<file path="src/rtl/address_creator.sv">
// Purpose : steps a registered address by STEP on each rising edge of the asynchronous done input, wrapping inside [START_ADDR, END_ADDR].
// Latency : done first sampled high at edge k -> address updates after edge k+SYNC_STAGES; wrap pulses in that same cycle.
// Backpressure: none; done pulses shorter than 2 clocks high or 2 clocks low may be lost, which is harmless.
module address_creator #(
    parameter int unsigned           ADDR_WIDTH  = 16,
    parameter logic [ADDR_WIDTH-1:0] START_ADDR  = '0,
    parameter logic [ADDR_WIDTH-1:0] END_ADDR    = '1,   // inclusive, must be >= START_ADDR
    parameter logic [ADDR_WIDTH-1:0] STEP        = 1,    // must be >= 1
    parameter int unsigned           SYNC_STAGES = 2     // must be >= 2
) (
    input  logic                  clock,
    input  logic                  reset,   // synchronous, active-low
    input  logic                  done,    // asynchronous level from upstream
    output logic [ADDR_WIDTH-1:0] address,
    output logic                  wrap
);

    // Synchroniser chain; bit 0 is the metastability-catching flop, the MSB is done_s.
    logic [SYNC_STAGES-1:0] sync_r;
    // done_s delayed by one clock, for rising-edge detection.
    logic                   done_q;
    logic                   done_s;
    logic                   rise;

    // One bit wider than the address so address + STEP can never silently overflow.
    logic [ADDR_WIDTH:0]    next_addr;
    logic                   past_end;

    assign done_s    = sync_r[SYNC_STAGES-1];
    assign rise      = done_s & ~done_q;
    assign next_addr = {1'b0, address} + {1'b0, STEP};
    assign past_end  = (next_addr > {1'b0, END_ADDR});

    // Synchronise done and keep a one-cycle history; reset flushes any edge in flight.
    always_ff @(posedge clock) begin
        if (!reset) begin
            sync_r <= '0;
            done_q <= 1'b0;
        end else begin
            sync_r <= {sync_r[SYNC_STAGES-2:0], done};
            done_q <= done_s;
        end
    end

    // Advance the address once per synchronised done rise, wrapping past END_ADDR.
    always_ff @(posedge clock) begin
        if (!reset) begin
            address <= START_ADDR;
            wrap    <= 1'b0;
        end else if (rise) begin
            if (past_end) begin
                address <= START_ADDR;
                wrap    <= 1'b1;
            end else begin
                address <= next_addr[ADDR_WIDTH-1:0];
                wrap    <= 1'b0;
            end
        end else begin
            wrap    <= 1'b0;
        end
    end

endmodule

</file>
<file path="config.mk">
export PLATFORM = ihp-sg13g2
export DESIGN_NAME = address_creator
export DESIGN_NICKNAME = d
export VERILOG_FILES = /design/src/rtl/address_creator.sv
export SDC_FILE = /design/constraint.sdc
export NUM_CORES = 1
export LEC_CHECK = 0
export BUFFER_PORTS_ARGS = -buffer_cell sg13g2_buf_2
export CAP_MARGIN = 20
export CORE_AREA = 22 22 85 88
export DETAILED_ROUTE_END_ITERATION = 8
export DIE_AREA = 0 0 107 110
export GPL_TIMING_DRIVEN = 0
export PLACE_DENSITY = 0.75
export SLEW_MARGIN = 25
export SYNTH_ARGS = -nofsm -noshare
export SYNTH_HDL_FRONTEND = slang
export SYNTH_SLANG_ARGS = --single-unit
</file>
<file path="constraint.sdc">
create_clock -name clock -period 1.35 [get_ports clock]
set_input_delay 0.2025 -clock clock [delete_from_list [all_inputs] [get_ports clock]]
set_output_delay 0.2025 -clock clock [all_outputs]
set_load 0.005 [all_outputs]
</file>
==> results of run 1 <==
flip-flops by register name, indices dropped and copies added (netlist names):
register / flops
done_q: 1
sync_r: 2
address: 16
wrap: 1
area by class of cell:
type / count / area (sq um) / share of cell area, %
Sequential cell: 20 / 980 / 45.9
Multi-Input combinational cell: 66 / 689 / 32.3
Inverter: 5 / 27.2 / 1.27
Clock buffer: 5 / 45.4 / 2.12
Timing Repair Buffer: 23 / 203 / 9.52
Buffer: 3 / 45.4 / 2.12
Tie cell: 20 / 145 / 6.80
metrics by stage:
| stage | cells | power (W) | worst slack (ns) | cell area [sq um] | util, % |
|---|---|---|---|---|---|
| finish | 142 | 0.00102 | 0.114 | 2140 | 52.9 |
| floorplan | 114 | 0.000832 | 0.283 | 1890 | - |
| detailed placement | 135 | 0.000840 | 0.0378 | 2070 | 51.3 |
| CTS | 140 | 0.00103 | 0.00687 | 2120 | 52.4 |
| global placement | 133 | 0.000839 | 0.207 | 2060 | 51.0 |
| global route | 142 | 0.00106 | 0.0253 | 2140 | 52.9 |
layer usage:
metal | global-route usage (%) | share of wire, % | vias to the layer above | routed length [um]
Metal5 | 0 | 0 | - | 0
Metal4 | 0 | 0 | 0 | 0
Metal3 | 6.02 | 43 | 0 | 1250
Metal2 | 9.11 | 57 | 304 | 1650
Metal1 | - | - | 415 | -
cell families (layout without fill, tap and decap cells):
family / after synthesis / count (layout) / synth area share, %
multiplexers: 2 / 2 / 2.07
flip-flops: 20 / 20 / 56.0
XOR/XNOR: 8 / 8 / 6.64
other: 1 / 20 / 0.415
AO/OA/AOI/OAI: 12 / 12 / 6.22
AND/OR/NAND/NOR: 44 / 44 / 24.5
buffers and inverters: 8 / 36 / 4.15
worst reg2reg max path, stage by stage (launching register included):
cell and delay, ns:
dfrbpq_1 0.23, nand3b_1 0.16, or4_1 0.22, buf_4 0.10, buf_8 0.08, buf_2 0.11, or3_1 0.14, a21oi_1 0.07
timing repair:
| item | CTS | global route |
|---|---|---|
| resized for setup | 0 | 1 |
| endpoints found under the hold margin | 0 | 0 |
| setup endpoints to repair | 0 | 5 |
| setup buffers | 0 | 2 |
| hold buffers | 0 | 0 |
placed cells by master (no fill, tap or decap):
| cell type | instances |
|---|---|
| buf_2 | 25 |
| dfrbpq_1 | 20 |
| tiehi | 20 |
| nor2_1 | 12 |
| and2_1 | 7 |
| o21ai_1 | 6 |
| a21oi_1 | 6 |
| inv_1 | 5 |
| nand4_1 | 5 |
| xnor2_1 | 5 |
| buf_1 | 4 |
| nand3_1 | 3 |
| or3_1 | 3 |
| nand2_1 | 3 |
| nor3_1 | 3 |
| xor2_1 | 3 |
| or3_2 | 3 |
| and4_1 | 2 |
| mux2_1 | 2 |
| nand3b_1 | 1 |
| or4_1 | 1 |
| buf_4 | 1 |
| buf_8 | 1 |
| nor2b_1 | 1 |
power by group:
| group | internal [W] | switching, W | total, W |
|---|---|---|---|
| Sequential | 0.000802 | 0.00000216 | 0.000804 |
| Clock | 0.0000738 | 0.000122 | 0.000196 |
| Combinational | 0.00000715 | 0.0000157 | 0.0000229 |
worst paths after layout:
path / endpoint / slack, ns / from
worst max-delay path: address[8]$_SDFFE_PN0P_ / 0.11 / address[0]$_SDFFE_PN0P_
worst min-delay path: sync_r[0]$_SDFF_PN0_ / 0.17 / done
worst max register to register: address[8]$_SDFFE_PN0P_ / 0.11 / address[0]$_SDFFE_PN0P_
worst min register to register: sync_r[1]$_SDFF_PN0_ / 0.26 / sync_r[0]$_SDFF_PN0_
==> summary.md, run 1 <==
| Metric | Value |
|---|---|
| Worst path cell trace | nand3b_1 -> or4_1 -> buf_4 -> buf_8 -> buf_2 -> or3_1 -> a21oi_1 |
| Remaining Overflow, GRT | 0 |
| Fin crit period | 1.24 ns |
| Top-area cell type share of the netlist area | 56.0% |
| Count leader, synth | dfrbpq_1 |
| First-pass GRT wire length | 4.61 mm |
| Actual slew at the worst max-slew pin | 0.184 ns |
| Critical-path top delay cell | dfrbpq_1 |
| CTS H-tree lvls | 2 |
| Longest Clk Path Bufs | 2 |
| TritonCTS buffer count | 5 |
| Core Box Area | 4040 sq um |
| Synth warn | 1 |
| Mapped Cells | between 90 and 100 |
| Initial Utilization | 43.3% |
| CP Buf/Inv Count | 3 |
| Slowest stage delay, CP | 0.23 ns |
| Number of distinct library cells after synthesis | 23 |
| Initial DRC count | 33 |
| Clock Tree Root | buf_2 |
| Critical path launch point type | flop |
| Worst min path class | primary input to flop |
| IO Pins | 20 |
| Vias | roughly 720 |
| Layout Area Growth over Synthesis | 22.1% |
| Die H | 110 um |
| Initial antenna violation count | 0 |
| CP endpoint kind | flop |
| VDD IR-drop max | 3.26 mV |
| Fill count | 234 |
| Final Cycle Share | 91.5% |
| Post-route DRC | 0 |
| Post-DP HPWL | 2.27 mm |
| Relative slew slack | 92.7% |
| Crit path DAT | 1.30 ns |
| Tap cell count | 0 |
| Pre-antenna DRT Iters | 3 |
| TritonCTS clock tree | built |
| Status | finished, final reports clean |
| Power Dens Cells | approximately 480 nW/um^2 |
| Pin count of the biggest net entering global routing | 9 |
| CTS clk-pin slew, worst paths | 0.06 ns |
| Via count of the first global-routing pass | ~780 |
| Crit path max-delay family | simple AND/OR/NAND/NOR gates |
| Critical path fanouts, max | 8 |
| Post-synthesis register bit count | 20 |
| Ratio of cells with drive above 1 in the final layout | a little over a fifth |
| Final hold vios | 0 |
| Detail Route Antenna Nets | 0 |
| Rows | 17 |
| Yosys top cell by area | dfrbpq_1 |
| Final setup fails | 0 |
| Worst-Skew Late Latency | around 0.19 ns |
| Routed wire length | 2.90 mm |
| Max-fanout violation count | 0 |
| GP Congestion | 0.491 |
| Max cap viols | 0 |
| WL per Instance | 20.4 um |
| Chip width | roughly 110 um |
| # diodes | 0 |
| Post-Syn Area | around 1700 sq um |
| WP depth | 7 |
| Commonest cells post-synth | dfrbpq_1, nor2_1, and2_1 |
| Via/cell ratio | 5.06 |
| Ys flop type | dfrbpq_1 |
| Port Buffer Count | 19 |
| Clock sink count | 20 |
| RSZ-0062 raised after global routing | no |
| Synth top area cells | dfrbpq_1, nor2_1, xnor2_1 |
| Die area | between 10,000 and 15,000 sq um |
| Seq/Total Area, Yosys | 56.0% |
| Clk_skew | 0.00719 ns |
| Fin nets | 147 |
| Total Neg Setup Slack | 0 ns |
| Syn Area/Cell | 18.4 sq um |
| Worst hold stages | 2 |
| Data required, critical path | between 1 and 1.5 ns |
| Slew Viols, Final | 0 |
| WS Path Type | flop to flop |
| All-Layer GR Usage | 3.70% |
| Worst R2R Path Depth | 7 |
| WHS | 0.168 ns |
| Max Clk Rate | around 810 MHz |
| Leakage | around 130 nW |
Power figures use the tool's default switching activity.
==> inputs of run 2 (changes only) <==
--- a/config.mk
+++ b/config.mk
@@ -5,13 +5,14 @@
 export SDC_FILE = /design/constraint.sdc
 export NUM_CORES = 1
 export LEC_CHECK = 0
+export ABC_AREA = 1
 export BUFFER_PORTS_ARGS = -buffer_cell sg13g2_buf_2
 export CAP_MARGIN = 20
 export CORE_AREA = 22 22 85 88
 export DETAILED_ROUTE_END_ITERATION = 8
 export DIE_AREA = 0 0 107 110
 export GPL_TIMING_DRIVEN = 0
-export PLACE_DENSITY = 0.75
+export PLACE_DENSITY = 0.71
 export SLEW_MARGIN = 25
 export SYNTH_ARGS = -nofsm -noshare
 export SYNTH_HDL_FRONTEND = slang
==> summary.md, run 2 <==
| Metric | Value |
|---|---|
| Commonest non-fill, non-tap cell in the layout | buf_2 |
| Pin count of the biggest net entering global routing | 9 (unchanged) |
| Slowest stage delay, CP | 0.22 ns (about the same) |
| Clock sink count | 20 (unchanged) |
| Number of flip-flops in the largest register | 16 (unchanged) |
| Number of distinct library cells after synthesis | 18 (-22%) |
| WS Path Type | flop to flop |
| Biggest regs | address x16, sync_r x2 |
| Tap cell count | 0 (unchanged) |
| Post-CTS Setup Inserts | 0 (unchanged) |
| Biggest register | address |
| Critical path launch point type | flop |
| PostCTS Resize Cnt | 0 (unchanged) |
| Layout Area Growth over Synthesis | 22.9% |
| Synth warn | 1 (unchanged) |
| Fin crit period | 1.06 ns (-0.171 ns) |
| Count leader, synth | dfrbpq_1 |
| Crit path max-delay family | simple AND/OR/NAND/NOR gates |
| Leakage | 134 nW (+5.5%) |
| Worst-Skew Late Latency | 0.19 ns (about the same) |
| FF-to-FF setup slack | 0.29 ns (+0.17 ns) |
| Max Clk Rate | 939 MHz (+16%) |
| Max-fanout violation count | 0 (unchanged) |
| TritonCTS clock tree | built |
| Clk_skew | 0.00300 ns (-0.00419 ns) |
| Synth top area cells | dfrbpq_1, nor3_1, nor2_1 |
| First-pass GRT wire length | 4.12 mm (-11%) |
| TritonCTS buffer count | 5 (unchanged) |
| Fill count | 251 (+7.3%) |
| VDD IR-drop max | 2.34 mV (-28%) |
| Hold-fix buffers at CTS | 0 (unchanged) |
| Pre-antenna DRT Iters | 4 (+1) |
| Ratio of cells with drive above 1 in the final layout | 22.4% (+1.3 points) |
| Via/cell ratio | 4.73 (-6.6%) |
| Status | finished, final reports clean |
| Critical path fanouts, max | 5 (-3) |
| Routed wire length | 2.51 mm (-13%) |
| Wire length on Metal3 | 1.13 mm (-9.3%) |
| Commonest cells after routing, fill and taps aside | buf_2, dfrbpq_1, tiehi, inv_1, nor2_1 |
| Worst min path class | primary input to flop |
| # diodes | 0 (unchanged) |
| Post-route DRC | 0 (unchanged) |
| Seq/Total Area, Yosys | 60.7% (+4.7 points) |
| Critical-path top delay cell | dfrbpq_1 |
| Actual slew at the worst max-slew pin | 0.220 ns (+0.0363 ns) |
| Gr busiest metal | Metal2 |
| Slew Viols, Final | 0 (unchanged) |
| Rows | 17 (unchanged) |
| Syn Area/Cell | 16.5 sq um (-11%) |
| CTS clk-pin slew, worst paths | 0.06 ns (about the same) |
| CP endpoint kind | flop |
| Fin nets | 148 (+0.68%) |
| Remaining Overflow, GRT | 0 (unchanged) |
| RSZ-0062 raised after global routing | no |
| Die H | 110 um (unchanged) |
| IO Pins | 20 (unchanged) |
| CTS H-tree lvls | 2 (unchanged) |
| Longest Clk Path Bufs | 2 (unchanged) |
| Max cap viols | 0 (unchanged) |
| Final Cycle Share | 78.9% (-13 points) |
| Metal4 Resource Use GR | 0% (unchanged) |
| Port Buffer Count | 19 (unchanged) |
| Core Box Area | 4040 sq um (unchanged) |
| Commonest cells post-synth | dfrbpq_1, inv_1, nor2_1 |
| Metal3 Usage GRT | 5.61% (-0.41 points) |
| Final setup fails | 0 (unchanged) |
| Power Dens Cells | 513 nW/um^2 (+7.2%) |
| Via count of the first global-routing pass | 694 (-11%) |
| Initial DRC count | 39 (+18%) |
| Detail Route Antenna Nets | 0 (unchanged) |
| Total Neg Setup Slack | 0 ns (unchanged) |
| Post-synthesis register bit count | 20 (unchanged) |
| Data required, critical path | 1.42 ns (about the same) |
| Top-area cell type share of the netlist area | 60.7% (+4.7 points) |
| GR Layer Usage Metal2 | 8.21% (-0.90 points) |
| Placed cell count | 138 (+2.2%) |
| Relative slew slack | 91.2% (-1.4 points) |
| Final cell count without fillers | 143 (+0.70%) |
| GP Congestion | 0.478 (-2.6%) |
| DR WL Metal4 | 49 um (+49 um) |
| Metal2 wire length | 1.33 mm (-19%) |
| Die area | 11,800 sq um (unchanged) |
| Crit path DAT | 1.14 ns (-0.16 ns) |
| All-Layer GR Usage | 3.39% (-0.31 points) |
| Vias | 676 (-6.0%) |
| Chip width | 107 um (unchanged) |
| Final hold vios | 0 (unchanged) |
| Initial antenna violation count | 0 (unchanged) |
| Post-DP HPWL | 1.99 mm (-12%) |
| WL per Instance | 17.6 um (-14%) |
| Mapped Cells | 98 (+3.2%) |
| Worst path cell trace | nand3_1 -> nor2_2 -> nand2_2 -> nor3_2 -> nand2_2 -> nand2b_2 -> nor2b_1 |
| Initial Utilization | 39.9% (-3.4 points) |
| CP Buf/Inv Count | 0 (-3) |
| Most frequent CP cell | nand2_2 |
| Ys flop type | dfrbpq_1 |
| Post-Syn Area | 1610 sq um (-7.8%) |
| Fin util | 49.1% (-3.8 points) |
| Yosys top cell by area | dfrbpq_1 |
| Clock Tree Root | buf_2 |
run 2: changes by cell type after synthesis, sizes merged, moves of 3 or more:
cell	delta
a21oi	-3
and2	-6
inv	+10
nand2	+11
nand4	-4
nor2	+5
nor3	+11
o21ai	-6
or3	-6
xnor2	-5
xor2	-3
run 2: worst paths after layout:
path              cells past startpoint                       end                    start
hold / removal                        3      sync_r[0]$_SDFF_PN0_                     done
hold reg to reg                       2      sync_r[1]$_SDFF_PN0_     sync_r[0]$_SDFF_PN0_
setup reg to reg                      7  address[15]$_SDFFE_PN0P_  address[1]$_SDFFE_PN0P_
setup / recovery                      7  address[15]$_SDFFE_PN0P_  address[1]$_SDFFE_PN0P_
run 2: per-stage QoR:
| stage | worst slack, ns | hold slack (ns) | area [sq um] | power, W |
|---|---|---|---|---|
| 6_report | 0.285 | 0.156 | 1980 | 0.00102 |
| 5_1_grt | 0.154 | 0.128 | 1980 | 0.00106 |
| 4_1_cts | 0.277 | 0.147 | 1980 | 0.00103 |
| 3_5_place_dp | 0.291 | 0.247 | 1940 | 0.000841 |
| 3_3_place_gp | 0.314 | 0.248 | 1920 | 0.000839 |
| 2_1_floorplan | 0.433 | 0.239 | 1750 | 0.000832 |
run 2: kinds of logic after synthesis:
family / Yosys count / synth area share [%]
buf+inv: 16 / 5.51
compound gates: 3 / 1.69
other cells: 1 / 0.450
simple gates: 58 / 31.6
flops: 20 / 60.7
run 2: area by class of cell:
type,count,area [sq um],area share [%]
sequential,20,980,49.4
multi-input combinational,61,537,27.1
inverter,15,81.6,4.12
buffer,1,7.26,0.366
clock buffer,5,45.4,2.29
tie,20,145,7.32
timing repair buffer,21,187,9.42
run 2: worst min-delay path, delay by kind of cell:
| family | cells | cell delay, ns |
|---|---|---|
| buffers and inverters | 2 | 0.08 |
| AND/OR/NAND/NOR | 1 | 0.03 |
run 2: report_power, final:
part           switching (W)   total, W  internal [W]
clock network       0.000116   0.000190     0.0000736
registers         0.00000153   0.000804      0.000802
logic              0.0000166  0.0000241    0.00000755
total               0.000134    0.00102      0.000883
run 2: routing by layer:
metal / up-vias / part of all wire (%)
Metal4: 0 / 2.0
Metal1: 400 / -
Metal5: - / 0
Metal3: 8 / 45
Metal2: 268 / 53
